==> config.mk <==
export PLATFORM = asap7
export DESIGN_NAME = multiplication
export DESIGN_NICKNAME = d
export VERILOG_FILES = /design/src/rtl/fp_pkg.sv /design/src/rtl/mantissa_mul24.sv /design/src/rtl/multiplication.sv
export SDC_FILE = /design/constraint.sdc
export NUM_CORES = 2
export LEC_CHECK = 0
export ABC_CLOCK_PERIOD_IN_PS = 3520
export BUFFER_PORTS_ARGS = -buffer_cell BUFx2_ASAP7_75t_R
export CORE_ASPECT_RATIO = 0.9
export CORE_MARGIN = 2
export CORE_UTILIZATION = 40
export CORNER = WC
export DETAILED_ROUTE_END_ITERATION = 10
export GPL_TIMING_DRIVEN = 0
export SKIP_LAST_GASP = 1
export SLEW_MARGIN = 20
export SYNTH_ARGS = -nofsm -noshare
export SYNTH_HDL_FRONTEND = slang
export SYNTH_SLANG_ARGS = --single-unit
==> constraint.sdc <==
# times in ps, capacitances in fF
create_clock -name clk -period 3520 [get_ports clk]
set_input_delay 176 -clock clk [delete_from_list [all_inputs] [get_ports clk]]
set_output_delay 176 -clock clk [all_outputs]
set_load 10 [all_outputs]
==> src/rtl/fp_pkg.sv <==
// Shared IEEE-754 single-precision field layout and exponent constants
// used by the multiplier datapath.
package fp_pkg;

  localparam int EXP_BIAS   = 127;
  localparam int EXP_MAX    = 255;

  localparam int SIGN_W     = 1;
  localparam int EXP_W      = 8;
  localparam int FRAC_W     = 23;
  localparam int SIG_W      = 24;
  localparam int PROD_W     = 2 * SIG_W;
  localparam int EXP_CALC_W = 10;

  localparam int SIGN_POS   = 31;
  localparam int EXP_MSB    = 30;
  localparam int EXP_LSB    = 23;
  localparam int FRAC_MSB   = 22;
  localparam int FRAC_LSB   = 0;

endpackage

==> src/rtl/mantissa_mul24.sv <==
// Unsigned 24x24 significand multiplier producing the full 48-bit product.
module mantissa_mul24
  import fp_pkg::*;
(
  input  logic [SIG_W-1:0]  a_i,
  input  logic [SIG_W-1:0]  b_i,
  output logic [PROD_W-1:0] product_o
);

  assign product_o = {{SIG_W{1'b0}}, a_i} * {{SIG_W{1'b0}}, b_i};

endmodule

==> src/rtl/multiplication.sv <==
// Single-precision floating-point multiplier with one cycle of latency;
// normalise, round-to-nearest (ties truncate), exponent and flag logic.
module multiplication
  import fp_pkg::*;
(
  input  logic        clk,
  input  logic        reset,
  input  logic [31:0] a_operand,
  input  logic [31:0] b_operand,
  input  logic        valid_in,
  output logic        valid_out,
  output logic [31:0] result,
  output logic        Exception,
  output logic        Overflow,
  output logic        Underflow
);

  logic [EXP_W-1:0]      expA, expB;
  logic [SIG_W-1:0]      sigA, sigB;
  logic [PROD_W-1:0]     product;
  logic                  sign, norm, roundUp, carry, isZero;
  logic [PROD_W-2:0]     normProd;
  logic [FRAC_W:0]       fracSum;
  logic [FRAC_W-1:0]     fraction;
  logic [EXP_CALC_W-1:0] expSum;

  logic [31:0] result_d, result_q;
  logic        exception_d, exception_q;
  logic        overflow_d, overflow_q;
  logic        underflow_d, underflow_q;
  logic        valid_q;

  assign expA = a_operand[EXP_MSB:EXP_LSB];
  assign expB = b_operand[EXP_MSB:EXP_LSB];
  // Denormals simply lose the hidden one; their exponent is left untouched.
  assign sigA = {|expA, a_operand[FRAC_MSB:FRAC_LSB]};
  assign sigB = {|expB, b_operand[FRAC_MSB:FRAC_LSB]};

  mantissa_mul24 u_mul (
    .a_i       (sigA),
    .b_i       (sigB),
    .product_o (product)
  );

  always_comb begin
    sign        = a_operand[SIGN_POS] ^ b_operand[SIGN_POS];
    norm        = product[PROD_W-1];
    normProd    = norm ? product[PROD_W-2:0] : {product[PROD_W-3:0], 1'b0};
    roundUp     = normProd[FRAC_W] & (|normProd[FRAC_W-1:0]);
    fracSum     = {1'b0, normProd[PROD_W-2:SIG_W]} + {{FRAC_W{1'b0}}, roundUp};
    carry       = fracSum[FRAC_W];
    fraction    = fracSum[FRAC_W-1:0];
    // Ten bits hold the full range -127..385 as a two's-complement value.
    expSum      = {2'b00, expA} + {2'b00, expB}
                + {{(EXP_CALC_W-1){1'b0}}, norm}
                + {{(EXP_CALC_W-1){1'b0}}, carry}
                - EXP_CALC_W'(EXP_BIAS);
    exception_d = (&expA) | (&expB);
    isZero      = (product == '0) & ~exception_d;
    overflow_d  = ($signed(expSum) >= $signed(EXP_CALC_W'(EXP_MAX))) & ~isZero;
    underflow_d = ($signed(expSum) <= $signed(EXP_CALC_W'(0))) & ~isZero;

    result_d = {sign, expSum[EXP_W-1:0], fraction};
    if (exception_d)     result_d = '0;
    else if (isZero)     result_d = {sign, {(EXP_W+FRAC_W){1'b0}}};
    else if (overflow_d) result_d = {sign, {EXP_W{1'b1}}, {FRAC_W{1'b0}}};
    else if (underflow_d) result_d = {sign, {(EXP_W+FRAC_W){1'b0}}};
  end

  always_ff @(posedge clk) begin
    if (reset) begin
      valid_q     <= 1'b0;
      result_q    <= '0;
      exception_q <= 1'b0;
      overflow_q  <= 1'b0;
      underflow_q <= 1'b0;
    end else begin
      valid_q <= valid_in;
      if (valid_in) begin
        result_q    <= result_d;
        exception_q <= exception_d;
        overflow_q  <= overflow_d;
        underflow_q <= underflow_d;
      end
    end
  end

  assign valid_out = valid_q;
  assign result    = result_q;
  assign Exception = exception_q;
  assign Overflow  = overflow_q;
  assign Underflow = underflow_q;

endmodule

### Word-level counts from Yosys, hierarchy flattened

Index checks and enable logic that the tools add are counted.

| cells by class | value |
|---|---|
| add/sub/neg operators | 5 |
| multiply operators | 1 |
| order comparisons | 2 |
| muxes and demuxes | 5 |
| bitwise gates (word level) | 8 |
| reductions and logical operators | 6 |

Operators by type and width:

| operator | number |
|---|---|
| 2-to-1 mux 31 bit | 3 |
| zero test 48 bit | 1 |
| multiplier 24 x 24 -> 48 bit | 1 |
| 2-to-1 mux 47 bit | 1 |
| 2-to-1 mux 32 bit | 1 |
| adder 23 x 1 -> 24 bit | 1 |
| OR reduction 23 bit | 1 |
| AND reduction 8 bit | 2 |
| OR reduction 8 bit | 2 |
| adder 10 x 1 -> 10 bit | 1 |
| adder 9 x 1 -> 10 bit | 1 |
| greater-or-equal comparator 10 x 9 -> 1 bit (second input constant) | 1 |
| less-or-equal comparator 10 x 1 -> 1 bit (second input constant) | 1 |
| subtractor 10 x 7 -> 10 bit (second input constant) | 1 |
| adder 8 x 8 -> 9 bit | 1 |
| bitwise AND 1 bit | 4 |
| inverter 1 bit | 2 |
| bitwise OR 1 bit | 1 |
| bitwise XOR 1 bit | 1 |

| storage, ports and cells | value |
|---|---|
| flip-flop bits (word level) | 36 |
| input bits | 67 |
| output and inout bits | 36 |
| word-level logic and storage cells | 32 |

### Logic depth before layout (Yosys ltp)

| depth | value |
|---|---|
| depth in word-level cells | 14 |
| depth in mapped cells | 56 |
| depth with buffers taken out | 50 |

### By module

From an unflattened synthesis, not the netlist that was laid out.

| unflattened totals | value |
|---|---|
| cells, all modules | 3,072 |
| area total of the unflattened synthesis | 321.591 um^2 |

Modules (own cells, without submodules):

| module | instances | cells an instance | area each (um^2) | sequential area each (um^2) |
|---|---|---|---|---|
| mantissa_mul24 | 1 | 2,681 | 274.104 | 0.000 |
| multiplication | 1 | 391 | 47.487 | 10.498 |

### Least setup slack after synthesis

No wires, ideal clock.

| timing path | value |
|---|---|
| path kind | input port to flip-flop |
| start point | input a_operand[27] |
| end point | register result_q[7] (netlist: result[7]) |
| setup time | 28.1 ps |
| data arrival time | 2,619.9 ps |
| required time | 3,491.9 ps |
| setup slack | 872.0 ps |
| stages on the path | 52 |
| path buffers | 5 |
| path through | OR4x1 OR2x2 BUFx2 BUFx2 BUFx2 AND2x2 FAx1 INVx1 FAx1 XOR2x2 FAx1 INVx1 FAx1 INVx1 FAx1 INVx1 FAx1 XNOR2x2 [... 16 more ...] AND2x2 OA21x2 OA21x2 OR2x2 OA21x2 OA21x2 AND3x1 OA21x2 AO21x1 AO22x1 AO222x2 OR2x2 OAI21x1 OR3x1 BUFx6f BUFx6f OAI22x1 AND2x2 |

| between the ends | value |
|---|---|
| word-level cells in the longest chain between the ends | 14 |
| elaborated cells on any way between the ends | 24 |
| classes of those cells | 5 x add/sub; 1 x mul; 2 x order compare; 5 x mux; 7 x bitwise; 4 x reduce/logical |

RTL lines:

| item | RTL line | source |
|---|---|---|
| start: declaration | multiplication.sv:8 | `input logic [31:0] a_operand,` |
| OR reduction 8 bit | multiplication.sv:36 | `assign sigA = {\|expA, a_operand[FRAC_MSB:FRAC_LSB]};` |
| multiplier 24 x 24 -> 48 bit | mantissa_mul24.sv:10 | `assign product_o = {{SIG_W{1'b0}}, a_i} * {{SIG_W{1'b0}}, b_i};` |
| 2-to-1 mux 47 bit | multiplication.sv:48 | `normProd = norm ? product[PROD_W-2:0] : {product[PROD_W-3:0], 1'b0};` |
| OR reduction 23 bit | multiplication.sv:49 | `roundUp = normProd[FRAC_W] & (\|normProd[FRAC_W-1:0]);` |
| bitwise AND 1 bit | multiplication.sv:49 |  |
| adder 23 x 1 -> 24 bit | multiplication.sv:50 | `fracSum = {1'b0, normProd[PROD_W-2:SIG_W]} + {{FRAC_W{1'b0}}, roundUp};` |
| adder 10 x 1 -> 10 bit | multiplication.sv:56 | `+ {{(EXP_CALC_W-1){1'b0}}, carry}` |
| subtractor 10 x 7 -> 10 bit | multiplication.sv:57 | `- EXP_CALC_W'(EXP_BIAS);` |
| less-or-equal comparator 10 x 1 -> 1 bit | multiplication.sv:61 | `underflow_d = ($signed(expSum) <= $signed(EXP_CALC_W'(0))) & ~isZero;` |
| bitwise AND 1 bit | multiplication.sv:61 |  |
| 2-to-1 mux 31 bit | multiplication.sv:67 | `else if (underflow_d) result_d = {sign, {(EXP_W+FRAC_W){1'b0}}};` |
| 2-to-1 mux 31 bit | multiplication.sv:66 | `else if (overflow_d) result_d = {sign, {EXP_W{1'b1}}, {FRAC_W{1'b0}}};` |
| 2-to-1 mux 31 bit | multiplication.sv:65 | `else if (isZero) result_d = {sign, {(EXP_W+FRAC_W){1'b0}}};` |
| 2-to-1 mux 32 bit (*) | multiplication.sv:64 | `if (exception_d) result_d = '0;` |
| end signal: assignment | multiplication.sv:80 | `result_q <= result_d;` |
| end: declaration | multiplication.sv:27 | `logic [31:0] result_d, result_q;` |

Mark *: on every way between the ends. The rest lies on a longest branch, timed or not.
A chain may end at the register's enable or synchronous reset.

### Worst setup path in the final report

| timing path | value |
|---|---|
| start point | input b_operand[27] |
| end point | register result_q[0] (netlist: result[0]) |

| between the ends | value |
|---|---|
| word-level cells in the longest chain between the ends | 14 |
| elaborated cells on any way between the ends | 24 |
| classes of those cells | 5 x add/sub; 1 x mul; 2 x order compare; 5 x mux; 7 x bitwise; 4 x reduce/logical |

RTL lines:

| item | RTL line | source |
|---|---|---|
| start: declaration | multiplication.sv:9 | `input logic [31:0] b_operand,` |
| OR reduction 8 bit | multiplication.sv:37 | `assign sigB = {\|expB, b_operand[FRAC_MSB:FRAC_LSB]};` |
| multiplier 24 x 24 -> 48 bit | mantissa_mul24.sv:10 |  |
| 2-to-1 mux 47 bit | multiplication.sv:48 |  |
| OR reduction 23 bit | multiplication.sv:49 |  |
| bitwise AND 1 bit | multiplication.sv:49 |  |
| adder 23 x 1 -> 24 bit | multiplication.sv:50 |  |
| adder 10 x 1 -> 10 bit | multiplication.sv:56 |  |
| subtractor 10 x 7 -> 10 bit | multiplication.sv:57 |  |
| less-or-equal comparator 10 x 1 -> 1 bit | multiplication.sv:61 |  |
| bitwise AND 1 bit | multiplication.sv:61 |  |
| 2-to-1 mux 31 bit | multiplication.sv:67 |  |
| 2-to-1 mux 31 bit | multiplication.sv:66 |  |
| 2-to-1 mux 31 bit | multiplication.sv:65 |  |
| 2-to-1 mux 32 bit (*) | multiplication.sv:64 |  |

Marks and branches as above.

==> flow_summary_export.csv <==
group,metric,value,unit
sta,final-hold-violation-count,0,
clocking,cts-buffers-inserted,5,
floorplan,die_h,31.1,um
run,cap_violations,0,
global_route,first_global_vias,21300,
setup_path,path_max_fanout,10,
drt,drtIter0Drc,559,
placement,io_buffers,87,
synthesis,synth_top_area_share,0.296,
synthesis,syn-cell-area,326,um2
clocking,hold_buffers,0,
setup_path,crit_type,"in2reg",
global_route,track_usage,0.0906,
sta,timing.final.crit_share,0.820,
sta,period_minus_slack,2886,ps
sta,grt_setup_unrepaired,"no",
sta,slew_viol_final,0,
floorplan,ios,103,
synthesis,synth_top_cell_by_area,"FAx1",
final_layout,syn_to_final_growth,4.72,%
setup_path,crit_buf_inv,11,
clocking,cts.clk_slew.worst_paths,22,ps
final_layout,num-fill-cells,4468,
clocking,clkSinkCount,36,
clocking,insertion_delay,67,ps
global_route,grt_pass1_wl,12200,um
sta,setup_viol,0,
setup_path,required,3569,ps
drt,vias,23500,
synthesis,ys_types,49,
sta,finalClockSkew,0,ps
drt,wl_m4,952,um
setup_path,crit_top_cell,"FAx1",
setup_path,r2r_cells,3,
placement,gp_congestion,0.634,
outcome,outcome,"completed",
floorplan,die_x,34.1,um
drt,dr.pass1.iters,4,
clocking,cts_max_level,2,
final_layout,drive_above_1_share,0.408,
floorplan,die_area,1060,um2
sta,tightest_slew,247,ps
setup_path,crit_family,"simple AND/OR/NAND/NOR gates",
floorplan,initial_utilization,0.407,
drt,m3WireLength,3700,um
synthesis,syn-num-nets,3676,
clocking,clk_path_buf_depth,2,
synthesis,yosysWarnings,1,
drt,wl,7950,um
sta,relSlewSlack,0.228,
setup_path,cp_slowest_cell,"FAx1",
clocking,cts_post_setup_buffers_inserted,0,
final_layout,insertedDiodeCount,0,
global_route,grt_start_max_net_pins,12,
worst_hold_path,hold-path-cell-count,1,
global_route,grt-ovfl-total,0,
floorplan,rows,99,
sta,fin_tns_setup,0,ps
clocking,cts_resized,0,
drt,final_antenna_net_count,0,
worst_hold_path,worst_hold_startpoint,"result[15]$_SDFFE_PP0P_",
worst_hold_path,holdCritPathClass,"reg2reg",
drt,drc,0,
setup_path,slowest_delay,167,ps
setup_path,cp-start-kind,"input port",
synthesis,synth-seq-cells,36,
clocking,root_buffer,"BUFx8",
synthesis,synth_area_per_cell,0.104,um2
sta,max_freq,346,MHz
setup_path,arrival,2936,ps
synthesis,ys_seq_area_frac,0.0322,
drt,routed_via_density,6.75,
final_layout,final_nets,3776,
drt,routedWlPerCell,2.28,um
setup_path,critPathCaptureType,"register",
synthesis,syn_inst,3136,
placement,dp_hpwl,7090,um
clocking,tritoncts,"built",
setup_path,regToRegEndpoint,"Overflow$_SDFFE_PP0P_",
worst_hold_path,hold_end,"result[15]$_SDFFE_PP0P_",
setup_path,rr_startpoint,"Overflow$_SDFFE_PP0P_",
setup_path,reg2reg_slack,3332,ps
drt,m2_length,3120,um
synthesis,yosys-top-cells-area,"FAx1 30%, AND2x2 17%, INVx1 12%, XNOR2x2 6.7%, XOR2x2 4.8%",
floorplan,coreArea,803,um2
## routing by layer
layer  up-vias  GRT usage  share of wire
M4         129     0.0229           0.12
M7           -          0              0
M1        8245          -              -
M3        1494      0.174           0.46
M6           0          0        0.00025
M5           2     0.0134          0.023
M2       13700      0.231           0.39
## cells in the mapped netlist, drive strengths merged
cell    number
INV        897
AND2       638
FA         473
BUF        149
XNOR2      146
NAND2      100
XOR2        99
NOR2        81
AO21        76
OA21        65
OR2         51
MAJ         48
AND3        45
DFFHQN      36
OR3         34
AOI21       30
OAI21       23
OAI22       22
AND4        21
OA211       16
OR4         14
AO32        12
AOI211      12
OR5          9
NAND3        6
NOR3         6
AND5         5
AO221        5
AO211        4
AO22         2
AO31         2
AOI22        2
OA22         2
OA31         2
AO222        1
AOI221       1
OA33         1
## cells in the final DEF (no fill, tap or decap), drive strengths merged, types with 30 or more instances in the layout
cell type | Yosys | routed
BUF | 149 | 250
DFFHQN | 36 | 36
MAJ | 48 | 48
AND2 | 638 | 638
NOR2 | 81 | 81
NAND2 | 100 | 100
AOI21 | 30 | 30
INV | 897 | 897
AND3 | 45 | 45
OR2 | 51 | 51
OR3 | 34 | 34
OA21 | 65 | 65
XOR2 | 99 | 99
FA | 473 | 473
AO21 | 76 | 76
XNOR2 | 146 | 146
## logic make-up (layout without fill, tap and decap cells)
group | Yosys count | in the layout | synth area share
AO/OA/AOI/OAI | 278 | 278 | 0.0980
adder cells (fa/ha/maj) | 521 | 521 | 0.315
XOR/XNOR | 245 | 245 | 0.121
AND/OR/NAND/NOR | 1010 | 1010 | 0.278
buffers and inverters | 1046 | 1147 | 0.156
flip-flops | 36 | 36 | 0.0322
## worst max path at each step
stage             startpoint                      to  slack, ps  cells past startpoint
3_3_place_gp   b_operand[27]  result[7]$_SDFFE_PP0P_        555                     53
5_1_grt        b_operand[27]  result[0]$_SDFFE_PP0P_        502                     53
2_1_floorplan  a_operand[27]  result[7]$_SDFFE_PP0P_        872                     52
4_1_cts        b_operand[27]  result[0]$_SDFFE_PP0P_        636                     53
6_report       b_operand[27]  result[0]$_SDFFE_PP0P_        634                     53
3_5_place_dp   b_operand[27]  result[7]$_SDFFE_PP0P_        559                     53
## cell type report
| class | count | area (um2) | share of cell area |
|---|---|---|---|
| buffer | 149 | 11.6 | 0.0338 |
| clock buffer | 8 | 1.40 | 0.00410 |
| inverter | 897 | 39.2 | 0.115 |
| multi-input combinational | 2054 | 265 | 0.776 |
| sequential | 36 | 10.5 | 0.0307 |
| tap | 248 | 7.23 | 0.0212 |
| timing repair buffer | 93 | 6.78 | 0.0198 |
## sequential cells by signal, indices dropped and copies added (netlist names)
register   cells
Exception      1
result        32
Underflow      1
Overflow       1
valid_out      1
## per-stage QoR
stage | hold WS (ps) | worst slack [ps] | std cells | util | cell area [um2]
after floorplan | 74.2 | 872 | 3136 | - | 326
after CTS | 77.6 | 636 | 3481 | 0.425 | 341
final | 77.9 | 634 | 3485 | 0.426 | 342
after global placement | 78.8 | 555 | 3471 | 0.423 | 340
after detailed placement | 77.3 | 559 | 3473 | 0.424 | 340
after global routing | 79.9 | 502 | 3485 | 0.426 | 342
Power is not shown: default switching activity piles up to over one toggle a cycle in this logic, so the estimate is an artifact.
